Note: the PDK is modified. The flow below ran on IHP SG13G2 with a modified .lib file, in which the cells' delays, pin capacitances and power were randomly rescaled. The results are therefore not those of the original IHP SG13G2. The other PDK files (.lef, .gds, wire RC) are unchanged.

--- config.mk ---
export PLATFORM = ihp-sg13g2
export DESIGN_NAME = sync_fifo_flags
export DESIGN_NICKNAME = d
export VERILOG_FILES = /design/src/rtl/fifo_pkg.sv /design/src/rtl/fifo_mem_1r1w.sv /design/src/rtl/sync_fifo_flags.sv
export SDC_FILE = /design/constraint.sdc
export NUM_CORES = 1
export LEC_CHECK = 0
export BUFFER_PORTS_ARGS = -buffer_cell sg13g2_buf_4
export CORE_MARGIN = 20
export CORE_UTILIZATION = 58
export DETAILED_ROUTE_END_ITERATION = 10
export GPL_TIMING_DRIVEN = 0
export LIB_FILES = /design/modified/sg13g2_stdcell_typ_1p20V_25C.lib
export PLACE_DENSITY_LB_ADDON = 0.05
export SETUP_SLACK_MARGIN = 0.1
export SYNTH_ARGS = -nofsm -noshare
export SYNTH_HDL_FRONTEND = slang
export SYNTH_HIERARCHICAL = 1
export SYNTH_SLANG_ARGS = --single-unit
--- constraint.sdc ---
create_clock -name clk -period 3.4 [get_ports clk]
set_input_delay 0.85 -clock clk [delete_from_list [all_inputs] [get_ports clk]]
set_output_delay 0.85 -clock clk [all_outputs]
set_load 0.02 [all_outputs]
--- src/rtl/fifo_pkg.sv ---
// Shared definitions for the FIFO family: default sizes, a constant-foldable
// clog2, and Gray-code converters used by the dual-clock members.
package fifo_pkg;

  localparam int DEF_WIDTH = 8;
  localparam int DEF_DEPTH = 16;

  // Smallest r with 2**r >= v; usable in parameter expressions.
  function automatic int clog2(input int v);
    int r;
    r = 0;
    while ((1 << r) < v) r++;
    return r;
  endfunction

  function automatic logic [31:0] bin2gray(input logic [31:0] b);
    return b ^ (b >> 1);
  endfunction

  function automatic logic [31:0] gray2bin(input logic [31:0] g);
    logic [31:0] b;
    b[31] = g[31];
    for (int i = 30; i >= 0; i--) b[i] = b[i+1] ^ g[i];
    return b;
  endfunction

endpackage

--- src/rtl/fifo_mem_1r1w.sv ---
// WIDTH x DEPTH storage array: synchronous write port, asynchronous read port.
module fifo_mem_1r1w #(
  parameter int WIDTH  = 8,
  parameter int DEPTH  = 16,
  parameter int ADDR_W = 4
) (
  input  logic              clk,
  input  logic              we,
  input  logic [ADDR_W-1:0] waddr,
  input  logic [WIDTH-1:0]  wdata,
  input  logic [ADDR_W-1:0] raddr,
  output logic [WIDTH-1:0]  rdata
);

  logic [WIDTH-1:0] mem [DEPTH];

  // Store one word per accepted write; contents are never reset.
  always_ff @(posedge clk) begin
    if (we) mem[waddr] <= wdata;
  end

  assign rdata = mem[raddr];

endmodule

--- src/rtl/sync_fifo_flags.sv ---
// Single-clock FIFO with fill count, programmable almost-full/empty thresholds,
// optional first-word-fall-through output and sticky overflow/underflow flags.
module sync_fifo_flags
  import fifo_pkg::*;
#(
  parameter int WIDTH    = DEF_WIDTH,
  parameter int DEPTH    = DEF_DEPTH,
  parameter int AF_LEVEL = DEPTH - 2,
  parameter int AE_LEVEL = 2,
  parameter int FWFT     = 0
) (
  input  logic                   clk,
  input  logic                   rst_n,
  input  logic                   wr_en,
  input  logic [WIDTH-1:0]       wr_data,
  input  logic                   rd_en,
  output logic [WIDTH-1:0]       rd_data,
  output logic                   rd_valid,
  output logic                   full,
  output logic                   empty,
  output logic                   almost_full,
  output logic                   almost_empty,
  output logic [$clog2(DEPTH):0] count,
  output logic                   overflow,
  output logic                   underflow,
  input  logic                   err_clr
);

  localparam int PTR_W = clog2(DEPTH);
  localparam int CNT_W = PTR_W + 1;

  if ((DEPTH < 2) || ((DEPTH & (DEPTH - 1)) != 0)) begin : g_chk_depth
    $error("sync_fifo_flags: DEPTH must be a power of 2 and >= 2");
  end
  if (AE_LEVEL >= AF_LEVEL) begin : g_chk_levels
    $error("sync_fifo_flags: AE_LEVEL must be below AF_LEVEL");
  end

  // Pointers carry one extra wrap bit so full and empty are distinguishable.
  logic [PTR_W:0]   wr_ptr;
  logic [PTR_W:0]   rd_ptr;
  logic [WIDTH-1:0] mem_rdata;
  logic             wr_acc;
  logic             rd_acc;

  // Every flag is a function of the pointer registers only.
  assign full         = (wr_ptr[PTR_W] != rd_ptr[PTR_W]) &&
                        (wr_ptr[PTR_W-1:0] == rd_ptr[PTR_W-1:0]);
  assign empty        = (wr_ptr == rd_ptr);
  assign count        = CNT_W'(wr_ptr - rd_ptr);
  assign almost_full  = (count >= CNT_W'(AF_LEVEL));
  assign almost_empty = (count <= CNT_W'(AE_LEVEL));

  assign wr_acc = wr_en & ~full;
  assign rd_acc = rd_en & ~empty;

  // Write is gated by reset so a push coinciding with reset never lands.
  fifo_mem_1r1w #(
    .WIDTH  (WIDTH),
    .DEPTH  (DEPTH),
    .ADDR_W (PTR_W)
  ) u_mem (
    .clk   (clk),
    .we    (wr_acc & rst_n),
    .waddr (wr_ptr[PTR_W-1:0]),
    .wdata (wr_data),
    .raddr (rd_ptr[PTR_W-1:0]),
    .rdata (mem_rdata)
  );

  // Advance pointers on accepted pushes and pops.
  always_ff @(posedge clk) begin
    if (!rst_n) begin
      wr_ptr <= '0;
      rd_ptr <= '0;
    end else begin
      if (wr_acc) wr_ptr <= wr_ptr + 1'b1;
      if (rd_acc) rd_ptr <= rd_ptr + 1'b1;
    end
  end

  // Sticky error flags; a new rejection takes priority over err_clr.
  always_ff @(posedge clk) begin
    if (!rst_n) begin
      overflow  <= 1'b0;
      underflow <= 1'b0;
    end else begin
      if (wr_en && full)       overflow <= 1'b1;
      else if (err_clr)        overflow <= 1'b0;
      if (rd_en && empty)      underflow <= 1'b1;
      else if (err_clr)        underflow <= 1'b0;
    end
  end

  if (FWFT != 0) begin : g_fwft
    // Head of queue is presented directly; rd_en acts as the pop.
    assign rd_data  = mem_rdata;
    assign rd_valid = ~empty;
  end else begin : g_reg
    logic [WIDTH-1:0] rd_data_q;
    logic             rd_valid_q;

    // Capture the popped word; valid pulses for the cycle after the pop.
    always_ff @(posedge clk) begin
      if (!rst_n) begin
        rd_data_q  <= '0;
        rd_valid_q <= 1'b0;
      end else begin
        rd_valid_q <= rd_acc;
        if (rd_acc) rd_data_q <= mem_rdata;
      end
    end

    assign rd_data  = rd_data_q;
    assign rd_valid = rd_valid_q;
  end

endmodule
--- ihp-sg13g2_excerpts/config.mk ---
# Excerpt of ihp-sg13g2/config.mk
# A value set with ?= is a default, which the design's own settings replace.
export DONT_USE_CELLS += \
sg13g2_lgcp_1 \
sg13g2_sighold \
sg13g2_slgcp_1 \
sg13g2_dfrbp_2
export MIN_ROUTING_LAYER    ?= Metal2
export MAX_ROUTING_LAYER    ?= Metal5
--- ihp-sg13g2_excerpts/tech.lef ---
# Excerpt of ihp-sg13g2/lef/sg13g2_tech.lef
LAYER Metal1
  TYPE ROUTING ;
  DIRECTION HORIZONTAL ;
  PITCH 0.42 ;
  WIDTH 0.16 ;
END Metal1
LAYER Metal2
  TYPE ROUTING ;
  DIRECTION VERTICAL ;
  PITCH 0.48 ;
  WIDTH 0.20 ;
END Metal2
LAYER Metal3
  TYPE ROUTING ;
  DIRECTION HORIZONTAL ;
  PITCH 0.42 ;
  WIDTH 0.20 ;
END Metal3
LAYER Metal4
  TYPE ROUTING ;
  DIRECTION VERTICAL ;
  PITCH 0.48 ;
  WIDTH 0.20 ;
END Metal4
LAYER Metal5
  TYPE ROUTING ;
  DIRECTION HORIZONTAL ;
  PITCH 0.42 ;
  WIDTH 0.20 ;
END Metal5
# Excerpt of ihp-sg13g2/lef/sg13g2_stdcell.lef
SITE CoreSite
  CLASS CORE ;
  SIZE 0.48 BY 3.78 ;
END CoreSite
--- ihp-sg13g2_excerpts/setRC.tcl ---
# Excerpt of ihp-sg13g2/setRC.tcl
# Resistance in kohm and capacitance in pF, per um of wire. Final timing uses extracted values instead.
set_layer_rc -layer Metal2 -resistance 2.53519E-03 -capacitance 1.69121E-04
set_layer_rc -layer Metal3 -resistance 1.54329E-03 -capacitance 1.82832E-04
set_layer_rc -layer Metal4 -resistance 6.31424E-04 -capacitance 1.66454E-04
set_layer_rc -layer Metal5 -resistance 6.84051E-04 -capacitance 8.57431E-05
set_wire_rc -signal -resistance 2.07259E-03 -capacitance 1.73072E-04
set_wire_rc -clock -resistance 2.48603E-03 -capacitance 1.44812E-04
--- ihp-sg13g2_excerpts/modified/cells.lib ---
/* modified .lib: these are not the original PDK's values */
/* An excerpt, not the whole library; the values are the modified ones that the flow read. It holds,
   for a selection of cell families, the type with the most instances after synthesis of run 1. It
   also covers part of the worst setup path after synthesis of run 1. Delay tables are given for
   some arcs of that path, cut to the rows and columns near its slews and loads. Where several
   tables fit an arc's edges, the slowest sets its delay; tables that set no delay on this path are
   left out. The other tables are samples, cut to their first index points. Everything else is left
   out. */
/* /design/modified/sg13g2_stdcell_typ_1p20V_25C.lib (modified) */
library (sg13g2_stdcell_typ_1p20V_25C) {
  delay_model : table_lookup;
  capacitive_load_unit (1,pf);
  leakage_power_unit : "1pW";
  time_unit : "1ns";
  voltage_unit : "1V";
  input_threshold_pct_fall : 50;
  input_threshold_pct_rise : 50;
  nom_voltage : 1.2;
  output_threshold_pct_fall : 50;
  output_threshold_pct_rise : 50;
  slew_lower_threshold_pct_fall : 20;
  slew_lower_threshold_pct_rise : 20;
  slew_upper_threshold_pct_fall : 80;
  slew_upper_threshold_pct_rise : 80;
  power_lut_template (POWER_7x7ds1) {
    variable_1 : input_transition_time;
    variable_2 : total_output_net_capacitance;
  }
  lu_table_template (TIMING_DELAY_7x7ds1) {
    variable_1 : input_net_transition;
    variable_2 : total_output_net_capacitance;
  }
  power_lut_template (passive_POWER_7x1ds1) {
    variable_1 : input_transition_time;
  }
  cell (sg13g2_a221oi_1) {
    area : 14.5152;
    pin (Y) {
      direction : "output";
      function : "!((A1*A2)+(B1*B2)+C1)";
      timing () {
        related_pin : "A2";
        timing_sense : negative_unate;
        timing_type : combinational;
        when : "(A1 * B1 * !B2 * !C1)";
        cell_rise (TIMING_DELAY_7x7ds1) {
          index_1 ("0.0186, 0.0966");
          index_2 ("0.001, 0.0234");
          values ( \
            "0.0889658, 0.238709", \
            "0.111666, 0.262352" \
          );
        }
      }
    }
    pin (A1) {
      direction : "input";
      capacitance : 0.0034412;
      rise_capacitance : 0.00341185;
      fall_capacitance : 0.00347055;
    }
    pin (A2) {
      direction : "input";
      capacitance : 0.00348287;
      rise_capacitance : 0.00353888;
      fall_capacitance : 0.00342686;
    }
    pin (B1) {
      direction : "input";
      capacitance : 0.00339245;
      rise_capacitance : 0.0033828;
      fall_capacitance : 0.00340211;
    }
    pin (B2) {
      direction : "input";
      capacitance : 0.00350388;
      rise_capacitance : 0.00357889;
      fall_capacitance : 0.00342889;
    }
    pin (C1) {
      direction : "input";
      capacitance : 0.00331284;
      rise_capacitance : 0.00340271;
      fall_capacitance : 0.00322298;
    }
  }
  cell (sg13g2_a22oi_1) {
    area : 10.8486;
    cell_leakage_power : 195.8;
    pin (Y) {
      direction : "output";
      function : "!((A1*A2)+(B1*B2))";
      internal_power () {
        related_pin : "B2";
        rise_power (POWER_7x7ds1) {
          index_1 ("0.0186, 0.0966");
          index_2 ("0.001, 0.0234");
          values ( \
            "0.00318318, 0.00348376", \
            "0.00285743, 0.00320561" \
          );
        }
      }
    }
    pin (A1) {
      direction : "input";
      capacitance : 0.00360019;
      rise_capacitance : 0.00357346;
      fall_capacitance : 0.00362691;
    }
    pin (A2) {
      direction : "input";
      capacitance : 0.003591;
      rise_capacitance : 0.00365059;
      fall_capacitance : 0.00353142;
    }
    pin (B1) {
      direction : "input";
      capacitance : 0.00352393;
      rise_capacitance : 0.00368306;
      fall_capacitance : 0.00336481;
    }
    pin (B2) {
      direction : "input";
      capacitance : 0.00349785;
      rise_capacitance : 0.0035714;
      fall_capacitance : 0.00342432;
    }
  }
  cell (sg13g2_and2_1) {
    area : 9.072;
    cell_leakage_power : 133.482;
    pin (X) {
      direction : "output";
      function : "(A*B)";
      timing () {
        related_pin : "A";
        timing_sense : positive_unate;
        timing_type : combinational;
        cell_rise (TIMING_DELAY_7x7ds1) {
          index_1 ("0.0186, 0.0966");
          index_2 ("0.001, 0.0234");
          values ( \
            "0.08022, 0.163449", \
            "0.11917, 0.203576" \
          );
        }
      }
    }
    pin (A) {
      direction : "input";
      capacitance : 0.00231373;
      rise_capacitance : 0.00231538;
      fall_capacitance : 0.00231207;
    }
    pin (B) {
      direction : "input";
      capacitance : 0.00230787;
      rise_capacitance : 0.00235644;
      fall_capacitance : 0.00225929;
    }
  }
  cell (sg13g2_buf_1) {
    area : 7.2576;
    cell_leakage_power : 153.341;
    pin (X) {
      direction : "output";
      function : "A";
    }
    pin (A) {
      direction : "input";
      capacitance : 0.00269343;
      rise_capacitance : 0.00272835;
      fall_capacitance : 0.00265852;
    }
  }
  cell (sg13g2_buf_16) {
    area : 45.36;
    pin (X) {
      direction : "output";
      function : "A";
      timing () {
        related_pin : "A";
        timing_sense : positive_unate;
        timing_type : combinational;
        cell_rise (TIMING_DELAY_7x7ds1) {
          index_1 ("0.0966, 0.174");
          index_2 ("0.001, 0.3744");
          values ( \
            "0.0973544, 0.175527", \
            "0.122747, 0.203016" \
          );
        }
      }
    }
    pin (A) {
      direction : "input";
      capacitance : 0.0202894;
      rise_capacitance : 0.0206296;
      fall_capacitance : 0.0199492;
    }
  }
  cell (sg13g2_dfrbpq_1) {
    area : 48.9888;
    cell_leakage_power : 745.353;
    pin (Q) {
      direction : "output";
      function : "IQ";
      timing () {
        related_pin : "CLK";
        timing_sense : non_unate;
        timing_type : rising_edge;
        cell_rise (TIMING_DELAY_7x7ds1) {
          index_1 ("0.0186, 0.0966");
          index_2 ("0.001, 0.0234, 0.039, 0.0648");
          values ( \
            "0.128176, 0.181676, 0.217195, 0.276128", \
            "0.158984, 0.212956, 0.24857, 0.30721" \
          );
        }
      }
    }
    pin (CLK) {
      direction : "input";
      capacitance : 0.00329592;
      rise_capacitance : 0.00353353;
      fall_capacitance : 0.00301871;
      internal_power () {
        rise_power (passive_POWER_7x1ds1) {
          index_1 ("0.0186, 0.0966");
          values ( \
            "0.0146922, 0.0141785" \
          );
        }
      }
    }
    pin (D) {
      direction : "input";
      capacitance : 0.00168935;
      rise_capacitance : 0.00167734;
      fall_capacitance : 0.00170137;
    }
    pin (RESET_B) {
      direction : "input";
      capacitance : 0.00605313;
      rise_capacitance : 0.00606494;
      fall_capacitance : 0.00604327;
    }
    ff (IQ,IQN) {
      clear : "RESET_B'";
      clocked_on : "CLK";
      next_state : "D";
    }
  }
  cell (sg13g2_inv_1) {
    area : 5.4432;
    cell_leakage_power : 53.5527;
    pin (Y) {
      direction : "output";
      function : "!(A)";
      timing () {
        related_pin : "A";
        timing_sense : negative_unate;
        timing_type : combinational;
        cell_rise (TIMING_DELAY_7x7ds1) {
          index_1 ("0.0186, 0.0966, 0.174");
          index_2 ("0.001, 0.0234, 0.039");
          values ( \
            "0.0150122, 0.0619747, 0.09354", \
            "0.0290784, 0.0929867, 0.12581", \
            "0.0361053, 0.117552, 0.154203" \
          );
        }
      }
    }
    pin (A) {
      direction : "input";
      capacitance : 0.00324022;
      rise_capacitance : 0.0032987;
      fall_capacitance : 0.00318175;
    }
  }
  cell (sg13g2_mux2_1) {
    area : 18.144;
    cell_leakage_power : 246.339;
    pin (X) {
      direction : "output";
      function : "(!S*A0)+(S*A1)";
      timing () {
        related_pin : "A0";
        timing_sense : positive_unate;
        timing_type : combinational;
        cell_rise (TIMING_DELAY_7x7ds1) {
          index_1 ("0.0186, 0.0966, 0.174");
          index_2 ("0.001, 0.0234");
          values ( \
            "0.0629876, 0.119291", \
            "0.0913016, 0.14787", \
            "0.110569, 0.16785" \
          );
        }
      }
      internal_power () {
        related_pin : "S";
        rise_power (POWER_7x7ds1) {
          index_1 ("0.0186, 0.0966, 0.174");
          index_2 ("0.001, 0.0234");
          values ( \
            "0.00889523, 0.00926822", \
            "0.00880572, 0.0091598", \
            "0.00877515, 0.00905984" \
          );
        }
      }
    }
    pin (A0) {
      direction : "input";
      capacitance : 0.00236347;
      rise_capacitance : 0.00239956;
      fall_capacitance : 0.00232737;
    }
    pin (A1) {
      direction : "input";
      capacitance : 0.00245192;
      rise_capacitance : 0.00248787;
      fall_capacitance : 0.00241597;
    }
    pin (S) {
      direction : "input";
      capacitance : 0.00429276;
      rise_capacitance : 0.0043321;
      fall_capacitance : 0.00425343;
    }
  }
  cell (sg13g2_nand2_1) {
    area : 7.2576;
    cell_leakage_power : 90.9951;
    pin (Y) {
      direction : "output";
      function : "!(A*B)";
      timing () {
        related_pin : "A";
        timing_sense : negative_unate;
        timing_type : combinational;
        cell_rise (TIMING_DELAY_7x7ds1) {
          index_1 ("0.0186, 0.0966, 0.174");
          index_2 ("0.001, 0.0234, 0.039");
          values ( \
            "0.0174929, 0.0668824, 0.100174", \
            "0.0336533, 0.099725, 0.134204", \
            "0.0417181, 0.125747, 0.164344" \
          );
        }
      }
    }
    pin (A) {
      direction : "input";
      capacitance : 0.00317452;
      rise_capacitance : 0.0032204;
      fall_capacitance : 0.00312864;
    }
    pin (B) {
      direction : "input";
      capacitance : 0.00327593;
      rise_capacitance : 0.00340563;
      fall_capacitance : 0.00314622;
    }
  }
  cell (sg13g2_nor2_1) {
    area : 7.2576;
    cell_leakage_power : 108.63;
    pin (Y) {
      direction : "output";
      function : "!(A+B)";
    }
    pin (A) {
      direction : "input";
      capacitance : 0.00276702;
      rise_capacitance : 0.00274108;
      fall_capacitance : 0.00279295;
    }
    pin (B) {
      direction : "input";
      capacitance : 0.00265634;
      rise_capacitance : 0.00272342;
      fall_capacitance : 0.00258926;
    }
  }
  cell (sg13g2_nor2b_1) {
    area : 9.072;
    pin (Y) {
      direction : "output";
      function : "!(A+!B_N)";
      timing () {
        related_pin : "B_N";
        timing_sense : positive_unate;
        timing_type : combinational;
        cell_rise (TIMING_DELAY_7x7ds1) {
          index_1 ("0.0186, 0.0966");
          index_2 ("0.001, 0.0234");
          values ( \
            "0.0661394, 0.186943", \
            "0.0969947, 0.218026" \
          );
        }
      }
    }
    pin (A) {
      direction : "input";
      capacitance : 0.00266037;
      rise_capacitance : 0.00272762;
      fall_capacitance : 0.00259312;
    }
    pin (B_N) {
      direction : "input";
      capacitance : 0.002062;
      rise_capacitance : 0.00208948;
      fall_capacitance : 0.00203452;
    }
  }
  cell (sg13g2_o21ai_1) {
    area : 9.072;
    cell_leakage_power : 134.238;
    pin (Y) {
      direction : "output";
      function : "!((A1+A2)*B1)";
      timing () {
        related_pin : "A2";
        timing_sense : negative_unate;
        timing_type : combinational;
        cell_fall (TIMING_DELAY_7x7ds1) {
          index_1 ("0.0186, 0.0966, 0.174");
          index_2 ("0.001, 0.0234");
          values ( \
            "0.0346037, 0.117632", \
            "0.0550577, 0.148492", \
            "0.0662387, 0.173934" \
          );
        }
      }
    }
    pin (A1) {
      direction : "input";
      capacitance : 0.00316926;
      rise_capacitance : 0.00325633;
      fall_capacitance : 0.00308218;
    }
    pin (A2) {
      direction : "input";
      capacitance : 0.00314016;
      rise_capacitance : 0.00331589;
      fall_capacitance : 0.00296444;
    }
    pin (B1) {
      direction : "input";
      capacitance : 0.00301705;
      rise_capacitance : 0.00310164;
      fall_capacitance : 0.00293246;
    }
  }
  cell (sg13g2_or2_1) {
    area : 9.072;
    cell_leakage_power : 125.236;
    pin (X) {
      direction : "output";
      function : "(A+B)";
      timing () {
        related_pin : "A";
        timing_sense : positive_unate;
        timing_type : combinational;
        cell_rise (TIMING_DELAY_7x7ds1) {
          index_1 ("0.0186, 0.0966");
          index_2 ("0.001, 0.0234, 0.039");
          values ( \
            "0.0518574, 0.112554, 0.152512", \
            "0.086048, 0.147226, 0.187233" \
          );
        }
      }
    }
    pin (A) {
      direction : "input";
      capacitance : 0.00232062;
      rise_capacitance : 0.00231174;
      fall_capacitance : 0.0023295;
    }
    pin (B) {
      direction : "input";
      capacitance : 0.00215929;
      rise_capacitance : 0.00220802;
      fall_capacitance : 0.00211055;
    }
  }
  cell (sg13g2_tiehi) {
    area : 7.2576;
    cell_leakage_power : 72.5826;
    pin (L_HI) {
      direction : "output";
      function : "1";
    }
  }
  cell (sg13g2_xnor2_1) {
    area : 14.5152;
    cell_leakage_power : 159.709;
    pin (Y) {
      direction : "output";
      function : "!(A^B)";
      timing () {
        related_pin : "B";
        timing_sense : positive_unate;
        timing_type : combinational;
        when : "A";
        cell_fall (TIMING_DELAY_7x7ds1) {
          index_1 ("0.0186, 0.0966");
          index_2 ("0.0234, 0.039");
          values ( \
            "0.151767, 0.210935", \
            "0.183788, 0.243161" \
          );
        }
      }
    }
    pin (A) {
      direction : "input";
      capacitance : 0.00708346;
      rise_capacitance : 0.00712527;
      fall_capacitance : 0.00704164;
    }
    pin (B) {
      direction : "input";
      capacitance : 0.00641127;
      rise_capacitance : 0.00643811;
      fall_capacitance : 0.00638443;
    }
  }
}
# results with the modified .lib
# The excerpt's cells in the synthesized netlist of run 1
# synth_cells_by_type
cell_type,count,area_um2
dfrbpq_1,149,7299.3
mux2_1,129,2340.6
nor2_1,23,166.9
buf_1,22,159.7
nand2_1,22,159.7
a22oi_1,19,206.1
xnor2_1,13,188.7
o21ai_1,12,108.9
inv_1,6,32.7
and2_1,5,45.4
nor2b_1,5,45.4
buf_16,2,90.7
tiehi,2,14.5
a221oi_1,1,14.5
or2_1,1,9.1
types not in the excerpt (15),106,2233.5
all cells,517,13115.6

# Slew, load and delay along the worst setup path after synthesis of run 1
# Ideal clock, no wire load.
# synth_path_start
path_type,reg2out
launch_clock_arrival_ns,0.0000
# synth_arcs
cell_type,pins,edge_in_out,input_transition_ns,fanout,load_cap_pF,cell_delay_ns
dfrbpq_1,CLK->Q,rise->rise,0.0000,5,0.0324,0.1947
buf_16,A->X,rise->rise,0.1142,10,0.0386,0.1110
nor2b_1,B_N->Y,rise->rise,0.0291,2,0.0060,0.0975
o21ai_1,A2->Y,rise->fall,0.0638,3,0.0129,0.0937
a221oi_1,A2->Y,fall->rise,0.0847,2,0.0098,0.1670
o21ai_1,A2->Y,rise->fall,0.1427,1,0.0064,0.0862
xnor2_1,B->Y,fall->fall,0.0545,3,0.0276,0.1823
nor4_2,B->Y,fall->rise,0.1636,1,0.0200,0.2413
# synth_path_end
arrival_time_ns,1.1738
required_ns,2.5500
slack_ns,1.3762

# results with the modified .lib
==> impl_results.md, run 1 <==
- Outcome: finished, violations left
- Failing checks: fanout limit
- Initial core utilization: 59.4%
- Post-cts resize count: 0
- Worst Tran Pin Value: 0.421 ns
- Ports: 33
- Clock tree buffer depth: 3
- Crit start category: flop
- Most frequent cells after synthesis: dfrbpq_1, mux2_1, mux4_1, nor2_1
- Post-synthesis sequential area ratio: 55.7%
- Worst R2R End: u_mem/mem[9][1]$_DFFE_PP_
- Netlist cell types: 30
- First-pass GRT wire length: 36100 um
- CTS H-Tree Depth: 5
- Max cap viols: 0
- Setup bufs post-CTS: 0
- DR WL/cell: 30.4 um
- Synth Cell Area: 0.0131 mm2
- Worst setup margin: 0.617 ns
- RSZ-0062 raised after global routing: no
- Tcrit/Tclk final: 81.8%
- Crit path to: almost_empty
- Pleak: 619 nW
- Synth area leaders: dfrbpq_1, mux2_1, mux4_1, buf_4, a22oi_1
- Worst skew pair latency: 0.42 ns
- FF+latch count, synth: 149
- Fin. max-slew vios: 0
- Final worst clock skew: 0.00992 ns
- Vias in the first global route: 5034
- Peak supply drop: 2.91 mV
- Final setup vio count: 0
- Cell taking the most area after synthesis: dfrbpq_1
- Routed via count: 4574
- Router iterations before antenna repair: 4
- Gpl congestion: 0.506
- Kind of critical path: flop to output port
- Core area: 0.0221 mm2
- Yosys warns: 4
- Die ar.: 0.0362 mm2
- Root buf cell: buf_8
- Syn avg cell area: 25.4 um2
- Final std cells w/o fill: 775
- R2R Setup Slk: 1.46 ns
- Worst Path Max Fanout: 8
- Clk sinks: 149
- CTS Hold Bufs: 0
- Crit path DAT: 1.93 ns
- Die height: 190 um
- Max-fanout violation count: 1
- Reg2reg path depth: 11
- Initial antenna violation count: 0
- Die Width: 190 um
- FP Rows: 39
- Mapped Cells: 517
- Core Util, Final: 73.8%
- DRC violations left: 0
- Worst-path clk slew: 0.03 ns
- PortBufs: 24
- Crit path launch: wr_ptr[1]$_SDFFE_PN0P_
- Post-synthesis to final-layout area growth: 24.2%
- Pwr/cell area: 373 mW/mm2
- DRT Wirelength: 23600 um
- Primary FF master, synth: dfrbpq_1
- Placed insts: 715
- CTS buffer count: 49
- Post-DP HPWL: 16900 um
- Gr usage total: 8.91%
- Tap cells: 0
- Via-to-Cell Ratio: 5.90
- DP Worst Slack: 1.03 ns
- CP required: 2.55 ns
- Worst setup EP type: output port
- Worst Hold Class: flop to flop
- CTS tree: done
- Largest net degree at the start of global routing: 17
- Fillers: 892
- Initial DRC count: 256
- Post-layout nets: 779
- Yosys top cell area share: 55.7%
- F_max: 359 MHz
- Max transition margin: 83.2%
- GRT overflow: 0
- Share of cells above drive strength 1: 14.5%
- Final Hold Vio Count: 0
- Reg-to-Reg Start: wr_ptr[1]$_SDFFE_PN0P_
- Min Tclk post-route: 2.78 ns
- Final ANT Viol Nets: 0
- Number of diodes: 0
- Fin Setup TNS: 0 ns
- Most frequent cell after synthesis: dfrbpq_1
==> metrics by stage <==
step	instance area [um2]	hold slack, ns	power [mW]
after detailed placement	14700	0.236	4.16
after global routing	16300	0.253	6.24
after CTS	16300	0.239	6.10
after floorplan	14200	0.240	3.96
final	16300	0.237	6.08
after global placement	14500	0.230	4.12
==> power by group <==
part	internal (mW)	switching, mW
registers	3.45	0.0603
clock network	1.25	0.708
logic	0.329	0.287
==> registers in the layout, indices dropped and copies added, names as in the netlist <==
register and flops:
overflow 1, rd_data 8, rd_ptr 5, rd_valid 1, u_mem/mem 128, underflow 1, wr_ptr 5
==> area by class of cell <==
cell class	count	area [um2]	share of cell area, %
clock inverter	11	59.9	0.368
multi-input combinational	311	5090	31.3
inverter	6	32.7	0.200
sequential	149	7300	44.8
tie	149	1080	6.64
buffer	49	675	4.14
timing repair buffer	51	544	3.34
clock buffer	49	1500	9.23
==> metal layers <==
layer   global-route usage [%]  vias to the layer above  wire, um
Metal4                  0.0495                        4       401
Metal3                    14.2                       68     10300
Metal5                       0                        -        46
Metal2                    22.3                     2131     12800
Metal1                       -                     2371         -
==> cells in the final DEF (no fill, tap or decap) <==
cell type,count
a21oi_1,3
o21ai_1,12
xnor2_1,13
a22oi_1,19
a221oi_1,1
nand2_2,1
dfrbpq_1,149
nand2b_1,8
nand3_1,14
inv_1,17
and2_2,1
mux2_1,129
nor2b_1,5
buf_16,18
nand2_1,22
buf_4,39
nand2b_2,1
or2_1,1
buf_8,41
nor2_1,23
nor3_2,6
mux4_1,32
tiehi,149
buf_2,2
nor4_2,3
buf_1,49
xor2_1,8
and2_1,5
nand3b_1,2
nand4_1,2
==> logic make-up after synthesis <==
logic type	after synthesis	share of synthesized area [%]
xor gates and xnor gates	21	2.32
buffers and inverters	55	5.40
muxes	161	27.1
DFF	149	55.7
and+or+nand+nor	94	6.65
AOI/OAI and AO/OA	35	2.72
other	2	0.111
==> critical path, stage by stage, from the launching register on <==
cell and delay (ns):
dfrbpq_1 0.23, buf_16 0.12, buf_1 0.18, nor2b_1 0.15, o21ai_1 0.12, a221oi_1 0.19, o21ai_1 0.10, xnor2_1 0.14
nor4_2 0.15, buf_4 0.14
==> how the worst min path moves through the flow <==
stage / cells past startpoint / endpoint / from
3_5_place_dp: 2 / rd_data[1]$_SDFFE_PN0P_ / rd_data[1]$_SDFFE_PN0P_
5_1_grt: 2 / rd_data[2]$_SDFFE_PN0P_ / rd_data[2]$_SDFFE_PN0P_
2_1_floorplan: 1 / u_mem/mem[1][0]$_DFFE_PP_ / u_mem/mem[1][0]$_DFFE_PP_
4_1_cts: 2 / rd_data[1]$_SDFFE_PN0P_ / rd_data[1]$_SDFFE_PN0P_
6_report: 2 / rd_data[1]$_SDFFE_PN0P_ / rd_data[1]$_SDFFE_PN0P_
3_3_place_gp: 2 / rd_data[2]$_SDFFE_PN0P_ / rd_data[2]$_SDFFE_PN0P_
No activity file was read; power rests on OpenSTA's default activity.
==> run 2: changes to the inputs <==
--- a/config.mk
+++ b/config.mk
@@ -7,7 +7,7 @@
 export LEC_CHECK = 0
 export BUFFER_PORTS_ARGS = -buffer_cell sg13g2_buf_4
 export CORE_MARGIN = 20
-export CORE_UTILIZATION = 58
+export CORE_UTILIZATION = 55
 export DETAILED_ROUTE_END_ITERATION = 10
 export GPL_TIMING_DRIVEN = 0
 export LIB_FILES = /design/modified/sg13g2_stdcell_typ_1p20V_25C.lib
==> constraint.sdc (replaced) <==
create_clock -name clk -period 2.26 [get_ports clk]
set_input_delay 0.565 -clock clk [delete_from_list [all_inputs] [get_ports clk]]
set_output_delay 0.565 -clock clk [all_outputs]
set_load 0.02 [all_outputs]
# results with the modified .lib
==> impl_results.md, run 2 (same netlist as run 1, synthesis figures left out) <==
- Outcome: finished, violations left
- Failing checks: fanout limit
- PortBufs: 24
- Metal4 Wirelength: 805 um
- Hold Crit Depth: 2
- Largest net degree at the start of global routing: 17
- Post-synthesis to final-layout area growth: 25.2%
- CTS H-Tree Depth: 5
- DRC violations left: 0
- Initial DRC count: 257
- Final worst clock skew: 0.00621 ns
- Root buf cell: buf_8
- Clk sinks: 149
- CTS Hold Bufs: 0
- Initial antenna violation count: 0
- Crit path DAT: 1.59 ns
- Fin. max-slew vios: 0
- Peak supply drop: 5.86 mV
- Metal2 wire length: 12700 um
- Max cap viols: 0
- Gpl congestion: 0.511
- Kind of critical path: flop to output port
- Worst setup EP type: output port
- Crit start category: flop
- Share of cells above drive strength 1: 14.9%
- Core area: 0.0233 mm2
- Most frequent cells in the layout: tiehi, dfrbpq_1, mux2_1
- Fillers: 987
- Pwr/cell area: 559 mW/mm2
- Largest register by flop count: u_mem/mem
- Tcrit/Tclk final: 95.4%
- RSZ-0062 raised after global routing: yes
- F_max: 464 MHz
- Worst Tran Pin Value: 0.434 ns
- Slowest CP cell: dfrbpq_2
- Final hold slack: 0.239 ns
- First-pass GRT wire length: 36400 um
- Metal3 wire len: 10400 um
- Worst-path clk slew: 0.03 ns
- Min Tclk post-route: 2.16 ns
- Final setup vio count: 0
- CTS buffer count: 49
- Max-fanout violation count: 1
- Ports: 33
- CTS tree: done
- DR WL/cell: 30.5 um
- Post-layout nets: 788
- Initial core utilization: 56.3%
- FP Rows: 40
- Worst skew pair latency: 0.41 ns
- DRT Wirelength: 23900 um
- Number of diodes: 0
- Clock tree buffer depth: 3
- Final ANT Viol Nets: 0
- Via-to-Cell Ratio: 5.82
- Worst-path cell chain: buf_16, buf_16, nor2b_2, o21ai_1, a221oi_1, o21ai_1, xnor2_1, nor4_2, buf_4
- Tap cells: 0
- Die ar.: 0.0378 mm2
- Register area: 0.00730 mm2
- Routed via count: 4563
- Max incr delay on CP: 0.17 ns
- Die height: 194 um
- Final Hold Vio Count: 0
- Reg2reg path depth: 12
- Worst Hold Class: flop to flop
- Core Util, Final: 70.5%
- Multi-input gate area: 0.00510 mm2
- Max transition margin: 82.7%
- Router iterations before antenna repair: 4
- GRT overflow: 0
- Vias in the first global route: 4873
- Max reg flops: 128
- Most common cell after layout, fill and taps aside: tiehi
- Worst Path Max Fanout: 3
- Gr usage total: 8.64%
- Post-DP HPWL: 17000 um
- Pleak: 707 nW
- Die Width: 194 um
- CP required: 1.69 ns
-- run 2: final timing paths --
path / slack (ns) / start / end
worst min register to register: 0.24 / rd_data[3]$_SDFFE_PN0P_ / rd_data[3]$_SDFFE_PN0P_
worst max-delay path: 0.10 / wr_ptr[1]$_SDFFE_PN0P_ / almost_empty
worst max register to register: 0.41 / wr_ptr[1]$_SDFFE_PN0P_ / u_mem/mem[0][7]$_DFFE_PP_
worst min-delay path: 0.24 / rd_data[3]$_SDFFE_PN0P_ / rd_data[3]$_SDFFE_PN0P_
-- run 2: per-layer routing --
layer   up-vias  track usage [%]  share of wire (%)
Metal1     2403                -                  -
Metal2     2081             21.9                 53
Metal3       79             13.5                 43
Metal4        0            0.105                3.4
Metal5        -                0                  0
-- run 2: timing repair --
item | in CTS | in global routing
setup buffers | 6 | 3
endpoints found under the setup margin | 5 | 5
resized for setup | 8 | 2
pin swaps | 5 | 5
-- run 2: metrics by stage --
step | setup slack [ns] | std cells | area, um2 | power, mW | TNS (ns)
final | 0.104 | 784 | 16400 | 9.18 | 0
after global routing | -0.0141 | 784 | 16400 | 9.43 | -0.0141
after CTS | 0.0906 | 781 | 16400 | 9.19 | 0
after detailed placement | 0.185 | 715 | 14700 | 6.26 | 0
after global placement | 0.439 | 688 | 14500 | 6.22 | 0
after floorplan | 0.521 | 664 | 14200 | 5.95 | 0
-- run 2: cell type report --
cell class / instances / share of cell area (%)
tie: 149 / 6.58
sequential: 149 / 44.4
inverter: 6 / 0.199
clock buffer: 49 / 9.16
multi-input combinational: 311 / 31.0
timing repair buffer: 60 / 4.11
buffer: 49 / 4.11
clock inverter: 11 / 0.364
-- run 2: critical path: cells and delay by family, from the launching register on --
| kind | cells | cell delay (ns) |
|---|---|---|
| flip-flops | 1 | 0.17 |
| AND/OR/NAND/NOR | 2 | 0.23 |
| AO/OA/AOI/OAI | 3 | 0.34 |
| buffers and inverters | 3 | 0.28 |
| XOR/XNOR | 1 | 0.14 |
-- run 2: power by group --
part	switching, mW	internal [mW]
combinational	0.453	0.519
clock	1.04	1.87
sequential	0.0915	5.20
